--- src/rtl/scmp_microcode_pak.sv ---
// Shared microcode field definitions for the SC/MP microsequencer and PLA.
// Condition-bit and control-bit indices plus the default microaddress type.
package scmp_microcode_pak;

  localparam int unsigned USEQ_PC_W   = 8;
  localparam int unsigned USEQ_COND_W = 7;
  localparam int unsigned USEQ_NEXT_W = 5;

  typedef logic [USEQ_PC_W-1:0] USEQ_PC_t;

  // Condition inputs as wired from the datapath.
  localparam int unsigned COND_IX_CARRY = 0;
  localparam int unsigned COND_IX_OVF   = 1;
  localparam int unsigned COND_IX_SA    = 2;
  localparam int unsigned COND_IX_SB    = 3;
  localparam int unsigned COND_IX_ACZ   = 4;
  localparam int unsigned COND_IX_ACNEG = 5;
  localparam int unsigned COND_IX_IEN   = 6;

  // Sequencer control bits within the microword control field.
  localparam int unsigned CTL_IX_DECODE = 0;
  localparam int unsigned CTL_IX_CALL   = 1;
  localparam int unsigned CTL_IX_RET    = 2;
  localparam int unsigned CTL_W         = 3;

  typedef enum logic [1:0] {
    StkNone,
    StkPush,
    StkPop,
    StkReplace
  } stk_op_e;

  function automatic stk_op_e stk_op_decode(input logic push, input logic pop);
    unique case ({push, pop})
      2'b10:   return StkPush;
      2'b01:   return StkPop;
      2'b11:   return StkReplace;
      default: return StkNone;
    endcase
  endfunction

endpackage

--- src/rtl/scmp_useq_stack.sv ---
// Microcode return-address LIFO with push, pop and replace-top (tail call).
// SCMP_USEQ_STACK_CHECK_EN: drop pushes when full; otherwise overwrite the oldest entry.
module scmp_useq_stack
  import scmp_microcode_pak::*;
#(
  parameter int unsigned W     = USEQ_PC_W,
  parameter int unsigned DEPTH = 4
) (
  input  logic                   clk,
  input  logic                   rst,
  input  logic                   push,
  input  logic                   pop,
  input  logic [W-1:0]           push_data,
  output logic [W-1:0]           top,
  output logic [$clog2(DEPTH):0] depth,
  output logic                   full,
  output logic                   empty,
  output logic                   push_drop,
  output logic                   pop_empty
);

  localparam int unsigned AW = $clog2(DEPTH);
  localparam int unsigned CW = AW + 1;

  logic [W-1:0]  mem_q [DEPTH];
  logic [AW-1:0] ptr_q, ptr_d, top_ix, wr_ix;
  logic [CW-1:0] cnt_q, cnt_d;
  logic          wr_en;
  stk_op_e       op;

  // ptr_q is the next free slot; when full it also points at the oldest entry.
  assign top_ix = ptr_q - 1'b1;
  assign top    = mem_q[top_ix];
  assign depth  = cnt_q;
  assign full   = (cnt_q == CW'(DEPTH));
  assign empty  = (cnt_q == '0);
  assign op     = stk_op_decode(push, pop);

  always_comb begin
    ptr_d     = ptr_q;
    cnt_d     = cnt_q;
    wr_en     = 1'b0;
    wr_ix     = ptr_q;
    push_drop = 1'b0;
    pop_empty = 1'b0;
    unique case (op)
      StkReplace: begin
        if (empty) begin
          // Nothing to replace: the return misses, the call still pushes.
          pop_empty = 1'b1;
          wr_en     = 1'b1;
          ptr_d     = ptr_q + 1'b1;
          cnt_d     = cnt_q + 1'b1;
        end else begin
          wr_en = 1'b1;
          wr_ix = top_ix;
        end
      end
      StkPush: begin
        if (full) begin
`ifdef SCMP_USEQ_STACK_CHECK_EN
          push_drop = 1'b1;
`else
          wr_en = 1'b1;
          ptr_d = ptr_q + 1'b1;
`endif
        end else begin
          wr_en = 1'b1;
          ptr_d = ptr_q + 1'b1;
          cnt_d = cnt_q + 1'b1;
        end
      end
      StkPop: begin
        if (empty) begin
          pop_empty = 1'b1;
        end else begin
          ptr_d = top_ix;
          cnt_d = cnt_q - 1'b1;
        end
      end
      default: ;
    endcase
  end

  always_ff @(posedge clk) begin
    if (rst) begin
      ptr_q <= '0;
      cnt_q <= '0;
    end else begin
      ptr_q <= ptr_d;
      cnt_q <= cnt_d;
    end
  end

  always_ff @(posedge clk) begin
    if (wr_en) begin
      mem_q[wr_ix] <= push_data;
    end
  end

endmodule

--- src/rtl/scmp_useq.sv ---
// SC/MP microsequencer: masked condition test, next-microaddress select, return stack.
// SCMP_USEQ_STACK_CHECK_EN enables sticky overflow/underflow flags.
module scmp_useq
  import scmp_microcode_pak::*;
#(
  parameter int unsigned PC_W     = USEQ_PC_W,
  parameter int unsigned NEXT_W   = USEQ_NEXT_W,
  parameter int unsigned COND_W   = USEQ_COND_W,
  parameter int unsigned DEPTH    = 4,
  parameter int unsigned RESET_PC = 0
) (
  input  logic                   clk,
  input  logic                   rst,
  input  logic                   stall,
  input  logic [PC_W-1:0]        op_pc,
  input  logic [COND_W-1:0]      cond_in,
  input  logic [COND_W-1:0]      cond_mask,
  input  logic [COND_W-1:0]      cond_xor,
  input  logic [NEXT_W-1:0]      nextpc,
  input  logic                   ctl_decode,
  input  logic                   ctl_call,
  input  logic                   ctl_ret,
  output logic [PC_W-1:0]        mc_pc,
  output logic [$clog2(DEPTH):0] depth,
  output logic                   err_ovf,
  output logic                   err_unf
);

  localparam logic [PC_W-1:0] RST_PC = PC_W'(RESET_PC);

  logic [PC_W-1:0] mc_pc_q, pc_d, pc_inc, rel_ext, stk_top;
  logic            cond, stk_empty, stk_full, stk_push, stk_pop;
  logic            push_drop, pop_empty;

  assign cond    = |((cond_in ^ cond_xor) & cond_mask);
  assign pc_inc  = mc_pc_q + 1'b1;
  assign rel_ext = PC_W'($signed(nextpc));
  assign mc_pc   = mc_pc_q;

  // A stalled microword must not touch the stack; it replays once unstalled.
  assign stk_push = ctl_call & ~stall;
  assign stk_pop  = ctl_ret & ~stall;

  always_comb begin
    pc_d = mc_pc_q;
    if (!stall) begin
      if (ctl_decode) begin
        pc_d = op_pc;
      end else if (ctl_ret) begin
        pc_d = stk_empty ? RST_PC : stk_top;
      end else if (cond) begin
        pc_d = pc_inc;
      end else if (nextpc == '0) begin
        pc_d = RST_PC;
      end else begin
        pc_d = mc_pc_q + rel_ext;
      end
    end
  end

  always_ff @(posedge clk) begin
    if (rst) begin
      mc_pc_q <= RST_PC;
    end else begin
      mc_pc_q <= pc_d;
    end
  end

  scmp_useq_stack #(
    .W     (PC_W),
    .DEPTH (DEPTH)
  ) u_stack (
    .clk       (clk),
    .rst       (rst),
    .push      (stk_push),
    .pop       (stk_pop),
    .push_data (pc_inc),
    .top       (stk_top),
    .depth     (depth),
    .full      (stk_full),
    .empty     (stk_empty),
    .push_drop (push_drop),
    .pop_empty (pop_empty)
  );

`ifdef SCMP_USEQ_STACK_CHECK_EN
  logic err_ovf_q, err_unf_q;
  logic unused_full;
  assign unused_full = stk_full;

  always_ff @(posedge clk) begin
    if (rst) begin
      err_ovf_q <= 1'b0;
      err_unf_q <= 1'b0;
    end else begin
      err_ovf_q <= err_ovf_q | push_drop;
      err_unf_q <= err_unf_q | pop_empty;
    end
  end

  assign err_ovf = err_ovf_q;
  assign err_unf = err_unf_q;
`else
  logic unused_flags;
  assign unused_flags = push_drop ^ pop_empty ^ stk_full;
  assign err_ovf      = 1'b0;
  assign err_unf      = 1'b0;
`endif

endmodule

--- config.mk ---
export PLATFORM = asap7
export DESIGN_NAME = scmp_useq
export DESIGN_NICKNAME = d
export VERILOG_FILES = /design/src/rtl/scmp_microcode_pak.sv /design/src/rtl/scmp_useq_stack.sv /design/src/rtl/scmp_useq.sv
export SDC_FILE = /design/constraint.sdc
export NUM_CORES = 1
export LEC_CHECK = 0
export BUFFER_PORTS_ARGS = -buffer_cell BUFx2_ASAP7_75t_R
export CAP_MARGIN = 30
export CORE_ASPECT_RATIO = 1.75
export CORE_MARGIN = 1
export CORE_UTILIZATION = 50
export CORNER = WC
export DETAILED_ROUTE_END_ITERATION = 10
export PLACE_DENSITY = 0.85
export SLEW_MARGIN = 20
export SYNTH_ARGS = -nofsm -noshare
export SYNTH_HDL_FRONTEND = slang
export SYNTH_SLANG_ARGS = --single-unit
export TNS_END_PERCENT = 20
--- constraint.sdc ---
# times in ps, capacitances in fF
create_clock -name clk -period 754 [get_ports clk]
set_input_delay 37.7 -clock clk [delete_from_list [all_inputs] [get_ports clk]]
set_output_delay 37.7 -clock clk [all_outputs]
set_load 0.5 [all_outputs]
### After elaboration in Yosys (flattened, before gate mapping)

Memories as Yosys holds them, arrays and structs flattened.
Cells that the tools add are included.

* register bits: 13
* RAM bits: 32
* output and inout bits: 13
* memories: 1

Memories
* u_stack.mem_q: words 4, width 8, read ports 1, clocked after memory_dff 0, wr ports 1, RTL line scmp_useq_stack.sv:25 `logic [W-1:0] mem_q [DEPTH];`

* $add $sub $neg: 6
* eq/ne operators: 10
* multiplexer cells: 17
* bitwise operators: 5
* reduce and logical (&&, ||, !) cells: 7

Operator list (number)
* $mux W8: 5
* $pmux W2 S3: 2
* $mux W3: 3
* $pmux W3 S3: 1
* $add A8 B1 Y8 const B: 1
* $add A8 B8 Y8: 1
* $eq A2 B2 Y1 const B: 4
* $and A7 B7 Y7: 1
* $reduce_or A7 Y1: 1
* $xor A7 B7 Y7: 1
* $mux W2: 3
* $ne A2 B2 Y1 const B: 3
* $logic_not A5 Y1: 1
* $eq A2 B1 Y1 const B: 2
* $reduce_and A4 Y1: 1
* $add A3 B1 Y3 const B: 1
* $eq A3 B3 Y1 const B: 1
* $logic_not A3 Y1: 1
* $mux W1: 3
* $reduce_bool A3 Y1: 1
* $sub A3 B1 Y3 const B: 1
* $add A2 B1 Y2 const B: 1
* $and A1 B1 Y1: 2
* $reduce_and A2 Y1: 1
* 3 further kinds: 3

### Depth between registers and ports, before layout

Gate-level depths: netlist of run 1.

* depth after elaboration: 9
* mapped depth: 12
* gate-level depth less buffers: 10

### By module

A second synthesis of run 1 with hierarchy kept.

* cell total of the unflattened synthesis: 463
* area total of the unflattened synthesis: 54.033 µm²

Modules (own cells, without submodules)
* scmp_useq_stack: times used 1, cells each 301, area an instance 35.196 µm²
* scmp_useq: times used 1, cells each 162, area an instance 18.837 µm²

### Worst setup path after synthesis of run 1

Ideal clock, no wire load.

* path kind: register to register
* start: reg mc_pc_q[0] (netlist: mc_pc[0])
* end: reg mc_pc_q[6] (netlist: mc_pc[6])
* arrival: 530.7 ps
* required time: 745.8 ps
* slack: 215.1 ps
* stages on the path, launching flop included: 13
* path through: DFFHQNx1 -> BUFx6f -> INVx1 -> AND2x2 -> FAx1 -> MAJx2 -> MAJx2 -> AND4x1 -> AO21x1 -> XNOR2x2 -> AO21x1 -> AO32x1 -> BUFx3

* word-level cells in the longest chain between the ends: 5
* elaborated cells on any way between the ends: 6
* those cells by class: add/sub: 2; mux: 4

RTL lines
* from (decl): RTL line scmp_useq.sv:31 `logic [PC_W-1:0] mc_pc_q, pc_d, pc_inc, rel_ext, stk_top;`
* from (signal assigned): RTL line scmp_useq.sv:65 `mc_pc_q <= pc_d;`
* $add A8 B8 Y8: RTL line scmp_useq.sv:56 `pc_d = mc_pc_q + rel_ext;`
* $mux W8: RTL line scmp_useq.sv:53 `end else if (nextpc == '0) begin`
* $mux W8 *: RTL line scmp_useq.sv:51 `end else if (cond) begin`
* $mux W8 *: RTL line scmp_useq.sv:49 `end else if (ctl_ret) begin`
* $mux W8 *: RTL line scmp_useq.sv:47 `if (ctl_decode) begin`

Every way passes the cells marked *; elsewhere a longest branch is shown, timed or not.
A chain may end at the register's enable or synchronous reset.

### Worst setup path after layout of run 1

Same ends and word-level chain as after synthesis.

==> results.toml, run 1 <==
[route]
vias = 3155
antenna_left = 0
route.m4.wl_um = 67
wl_m2_um = 272
drcViolationCount = 0
firstDrtPassIters = 3
wirelength_um = 885
wl_m3_um = 520
via_per_inst = 6.532
initialDrtViolationCount = 68
wl_per_cell_um = 1.832

[setup_path]
max_stage_delay_ps = 123
worstSetupPathType = "flip-flop to flip-flop"
cp_cell_sequence = "INVx1, AND2x2, FAx1, MAJx2, MAJx2, AND4x1, AO21x1, XNOR2x2, AO21x1, AO32x1"
critical_path.slowest_cell = "DFFHQNx1"
timing.rr.start = "mc_pc[0]"
reg2reg_slack_ps = 181
critPathRequiredTime_ps = 833
critPathArrivalTime_ps = 652
worstPathBufferInverterCount = 1
cp-start-kind = "flip-flop"
r2r_cells = 10
crit_path_end_kind = "flip-flop"
crit_fanout = 9
reg2reg_to = "mc_pc[6]"
cpLargestDelayFamily = "adder cells"

[yosys]
synth_area_per_cell_um2 = 0.1203
synthTopCellsByArea = "DFFHQNx1 30%, OA21x2 9.6%, NAND2x1 8.4%, XNOR2x2 6.2%, OA211x2 4.8%"
synthArstFlopShare_pct = 0
synth_top_area_share_pct = 30.06
syn-instance-count = 363
ys_types = 34
yosysWarnings = 1
synth_flop_cell = "DFFHQNx1"
synth_top_area_cell = "DFFHQNx1"
synth.yosys.seq_area_share_pct = 30.06
syn_area_um2 = 43.65
ys_seq_elements = 45

[placement]
dp_hpwl_um = 707
place_area_um2 = 47.69
gp_congestion = 0.5369
portBuffers = 50

[grt]
grt_max_degree = 23
first_global_vias = 3123
track_usage_pct = 8.819
grt_pass1_wl_um = 1452
overflow = 0

[sta]
layout_min_cycle_time_ps = 573.0
setup_viol = 0
fmax_mhz = 1745
clock_skew_ps = 4.906
fin_setup_tns_ps = 0
max_slew_margin_pct = 28.03
hold_violations = 0
rsz0062_at_grt = "false"
fin_crit_sh_pct = 76.00
holdWs_ps = 8.102
slew_viol_final = 0
tightest_slew_ps = 230.3

[finish]
nets = 433
final_cell_area_um2 = 48.49
layout_common_cells = "55 x BUFx2, 44 x INVx1, 44 x DFFHQNx1"
final_common_cell = "BUFx2"
n_fill_cell = 427
drive_gt1_share_pct = 42.75
final_util_pct = 56.85
diodes = 0
area_delta_synth_final_pct = 11.09

[hold_path]
whs_endpoint = "mc_pc[1]"
holdCritPathClass = "input pin to flip-flop"
hold_start = "op_pc[1]"
holdPathStages = 4

[clocking]
clock_sinks = 45
clock_latency_ps = 82
htreeDepth = 2
clk_pin_slew_worst_paths_ps = 38
cts_tree = "built"
cts_root_buf = "BUFx4"
cts_setup_buffers = 0
clk_path_buf_depth = 2
post_cts_resized = 0
numCtsBuffers = 5
cts_hold_buf = 1

[floorplan]
start_util_pct = 51.18
die_area_um2 = 130.1
ios = 53
rows = 45
coreArea_um2 = 85.29
die_x_um = 9.063
die_height_um = 14.36

[power_and_ir_drop]
swShare_pct = 29.66
peakVddDrop_mv = 1.165
combPwrFrac_pct = 36.9
p_clk_share_pct = 14.0
power_switching_uw = 63.00
power_frac_seq_pct = 49.1
power.density_nw_per_um2 = 4380
power.internal_uw = 148.8
p_leak_nw = 543.3

[job]
cap_violations = 0

[run_status]
outcome = "complete, no violations"
==> registers in the layout (all words and copies together), names as in the netlist <==
register       cells
u_stack.mem_q     32
mc_pc              8
u_stack.depth      3
u_stack.ptr_q      2
==> metal layers <==
metal / vias up / share of wire, % / GRT usage, %
M1: 1271 / - / -
M2: 1706 / 31 / 15.22
M3: 151 / 59 / 21.19
M4: 27 / 7.6 / 2.753
M5: 0 / 2.8 / 2.751
M6: 0 / 0 / 0
M7: - / 0 / 0
==> worst max path at each step <==
| stage | from | to | slack (ps) | cells after the start |
|---|---|---|---|---|
| 5_1_grt | mc_pc[0] | mc_pc[6] | 162 | 10 |
| 2_1_floorplan | mc_pc[0] | mc_pc[6] | 215 | 12 |
| 6_report | mc_pc[0] | mc_pc[6] | 181 | 10 |
| 4_1_cts | mc_pc[0] | mc_pc[6] | 186 | 10 |
| 3_3_place_gp | mc_pc[0] | mc_pc[6] | 200 | 10 |
| 3_5_place_dp | mc_pc[0] | mc_pc[6] | 191 | 10 |
==> worst register-to-register path, stage delays in order, from the launching register on <==
cell and delay, ps:
DFFHQNx1 123, INVx1 49, AND2x2 47, FAx1 50, MAJx2 60, MAJx2 42
AND4x1 47, AO21x1 27, XNOR2x2 52, AO21x1 31, AO32x1 44
==> final cells by class <==
| cell class | count | area, um2 | area share [%] |
|---|---|---|---|
| clock buffer | 8 | 0.7290 | 1.503 |
| inverter | 44 | 1.925 | 3.969 |
| multi-input combinational | 242 | 26.20 | 54.03 |
| sequential | 45 | 13.14 | 27.09 |
| tap | 90 | 2.624 | 5.412 |
| tie | 2 | 0.08748 | 0.1804 |
| timing repair buffer | 52 | 3.791 | 7.817 |
==> kinds of logic after synthesis <==
kind of cell,synth area share (%)
compound gates,26.69
simple gates,21.64
buf+inv,9.820
flops,30.06
xor+xnor,10.32
fa+ha+maj,1.369
other cells,0.1002
==> power by group through the flow <==
stage	Combinational (mW)	Clock [mW]	Sequential, mW
floorplan	0.0714	0	0.103
global placement	0.0762	0	0.106
detailed placement	0.0775	0	0.107
CTS	0.0780	0.0298	0.104
global route	0.0821	0.0312	0.106
finish	0.0783	0.0298	0.104
==> Yosys cell counts, drive strengths merged, types with 3 or more instances <==
| cell type | count |
|---|---|
| DFFHQN | 45 |
| INV | 44 |
| NAND2 | 42 |
| OA21 | 41 |
| BUF | 31 |
| AO21 | 18 |
| OA211 | 18 |
| XNOR2 | 18 |
| OR3 | 16 |
| NOR2 | 13 |
| AND2 | 12 |
| XOR2 | 10 |
| AND3 | 7 |
| AO32 | 7 |
| OAI21 | 6 |
| AO221 | 5 |
| AO22 | 4 |
| OR2 | 4 |
| MAJ | 3 |
| NOR3 | 3 |
| OR4 | 3 |
==> per-stage QoR <==
stage	setup slack (ps)	total power [mW]	instances
floorplan	215.1	0.1746	364
global placement	199.5	0.1825	474
detailed placement	190.6	0.1840	474
CTS	185.7	0.2121	483
global route	161.8	0.2190	483
finish	181.0	0.2124	483
Power figures use the tool's default switching activity.
==> inputs of run 2 (changes only) <==
- ABC_AREA: default -> 1
- PLACE_DENSITY: 0.85 -> 0.87
- clock period: 754 -> 500 ps (I/O delays scaled with it)
==> results.toml, run 2 <==
[finish]
top_register = "u_stack.mem_q"
diodes = 0
regArea_um2 = 13.12
largest_reg_flops = 32
n_fill_cell = 479
fin_cells = 570
layout_common_cells = "71 x BUFx2, 58 x INVx1, 57 x NOR2x1"
final_common_cell = "BUFx2"
drive_gt1_share_pct = 32.77
area_delta_synth_final_pct = 16.36
nets = 516
multi_input_area_um2 = 30.24

[route]
vias = 3442
antenna_left = 0
wl_per_cell_um = 1.628
initialDrtViolationCount = 20
via_per_inst = 6.039
wirelength_um = 928
drcViolationCount = 0
firstDrtPassIters = 4

[setup_path]
cp-start-kind = "flip-flop"
critPathRequiredTime_ps = 564
crit_path_end_kind = "flip-flop"
worstSetupPathType = "flip-flop to flip-flop"
crit_fanout = 10
critPathArrivalTime_ps = 525

[yosys]
synth_area_per_cell_um2 = 0.1160
yosysWarnings = 1
ys_seq_elements = 45
syn_area_um2 = 47.69
yosysMostFrequentCell = "INVx1"
synthTopCellsByCount = "58 x INVx1, 57 x NOR2x1, 45 x DFFHQNx1"
synth.yosys.seq_area_share_pct = 27.51
synthArstFlopShare_pct = 0
ys_types = 32
synth_flop_cell = "DFFHQNx1"
synth_top_area_cell = "DFFHQNx1"
syn-instance-count = 411
synthTopCellsByArea = "DFFHQNx1 28%, NOR2x1 10%, OAI21x1 7.8%, AO21x1 6.8%, NAND2x1 6.6%"
synth_top_area_share_pct = 27.51

[job]
cap_violations = 0

[sta]
fin_crit_sh_pct = 92.05
hold_violations = 0
fmax_mhz = 2173
clock_skew_ps = 7.539
tightest_slew_ps = 159.6
rsz0062_at_grt = "false"
fin_setup_tns_ps = 0
max_slew_margin_pct = 50.11
layout_min_cycle_time_ps = 460.2
setup_viol = 0
slew_viol_final = 0

[clocking]
cts_root_buf = "BUFx4"
cts_setup_buffers = 0
clk_pin_slew_worst_paths_ps = 43
htreeDepth = 2
cts_tree = "built"
numCtsBuffers = 5
clock_sinks = 45
clk_path_buf_depth = 2
clock_latency_ps = 85

[hold_path]
holdCritPathClass = "input pin to flip-flop"

[floorplan]
die_area_um2 = 140.0
coreArea_um2 = 93.20
die_height_um = 14.92
start_util_pct = 51.17
die_x_um = 9.382
ios = 53
rows = 47

[power_and_ir_drop]
peakVddDrop_mv = 2.671
power.density_nw_per_um2 = 6433
p_leak_nw = 602.5

[placement]
dp.cells = 548
gp_congestion = 0.5813
portBuffers = 50
dp_hpwl_um = 778.8

[grt]
grt_max_degree = 16
first_global_vias = 3573
track_usage_pct = 8.375
grt_pass1_wl_um = 1522
overflow = 0

[run_status]
outcome = "complete, no violations"
run 2: final cells by class:
class,count,area share (%)
timing repair buffer,71,9.327
multi-input combinational,287,54.49
clock buffer,7,2.076
clock inverter,1,0.2102
inverter,63,5.150
tap,94,4.940
tie,2,0.1576
sequential,45,23.65
run 2: path summary, 6_finish.rpt:
check                            from                  end  slack (ps)  cells after the start
setup reg to reg     u_stack.depth[0]  u_stack.mem_q[1][0]          40                     11
hold reg to reg   u_stack.mem_q[0][7]  u_stack.mem_q[0][7]          75                      1
setup / recovery     u_stack.depth[0]  u_stack.mem_q[1][0]          40                     11
hold / removal             ctl_decode             mc_pc[1]          15                      4
run 2: layer usage:
metal / global-route usage [%] / wire [um] / vias up
M1: - / - / 1452
M2: 12.84 / 266 / 1801
M3: 21.39 / 561 / 145
M4: 1.351 / 48 / 44
M5: 4.008 / 51 / 0
M6: 0 / 0 / 0
M7: 0 / 0 / -
run 2: logic make-up after synthesis:
group | synth area share (%)
other cells | 0.09172
simple gates | 25.65
fa+ha+maj | 0.4280
xor+xnor | 5.381
flops | 27.51
buf+inv | 8.988
compound gates | 31.95
run 2: power by group:
group | internal [mW] | switching, mW | leakage, nW
logic | 0.0679 | 0.0624 | 448
registers | 0.135 | 0.0238 | 130
clock network | 0.0376 | 0.0294 | 24.5
total | 0.241 | 0.116 | 602
run 2: per-stage QoR:
stage          instance area (um2)  hold slack [ps]  setup WS [ps]  utilization [%]  power [mW]
2_1_floorplan                47.73            18.00          58.13                -      0.2743
3_3_place_gp                 53.20            51.06          56.50            57.09      0.2886
3_5_place_dp                 53.20            51.09          48.83            57.09      0.2914
4_1_cts                      55.49            13.50          42.58            59.54      0.3579
5_1_grt                      55.49            13.48          22.56            59.54      0.3687
6_report                     55.49            14.53          39.77            59.54      0.3570
run 2: what timing repair did:
item	CTS	global route
resized for setup	0	0
hold buffers	14	0
endpoints found under the hold margin	10	0
setup endpoints to repair	0	0
run 2: worst max-delay path, cell delays in order (launching register included):
cell and delay, ps:
DFFHQNx1 97, AND2x4 45, NAND2x2 24, NAND2x2 31, AND2x4 42, NOR2x1 19
AO21x2 44, INVx2 24, NAND2x2 33, INVx4 30, NOR2x1 20, AO21x1 26
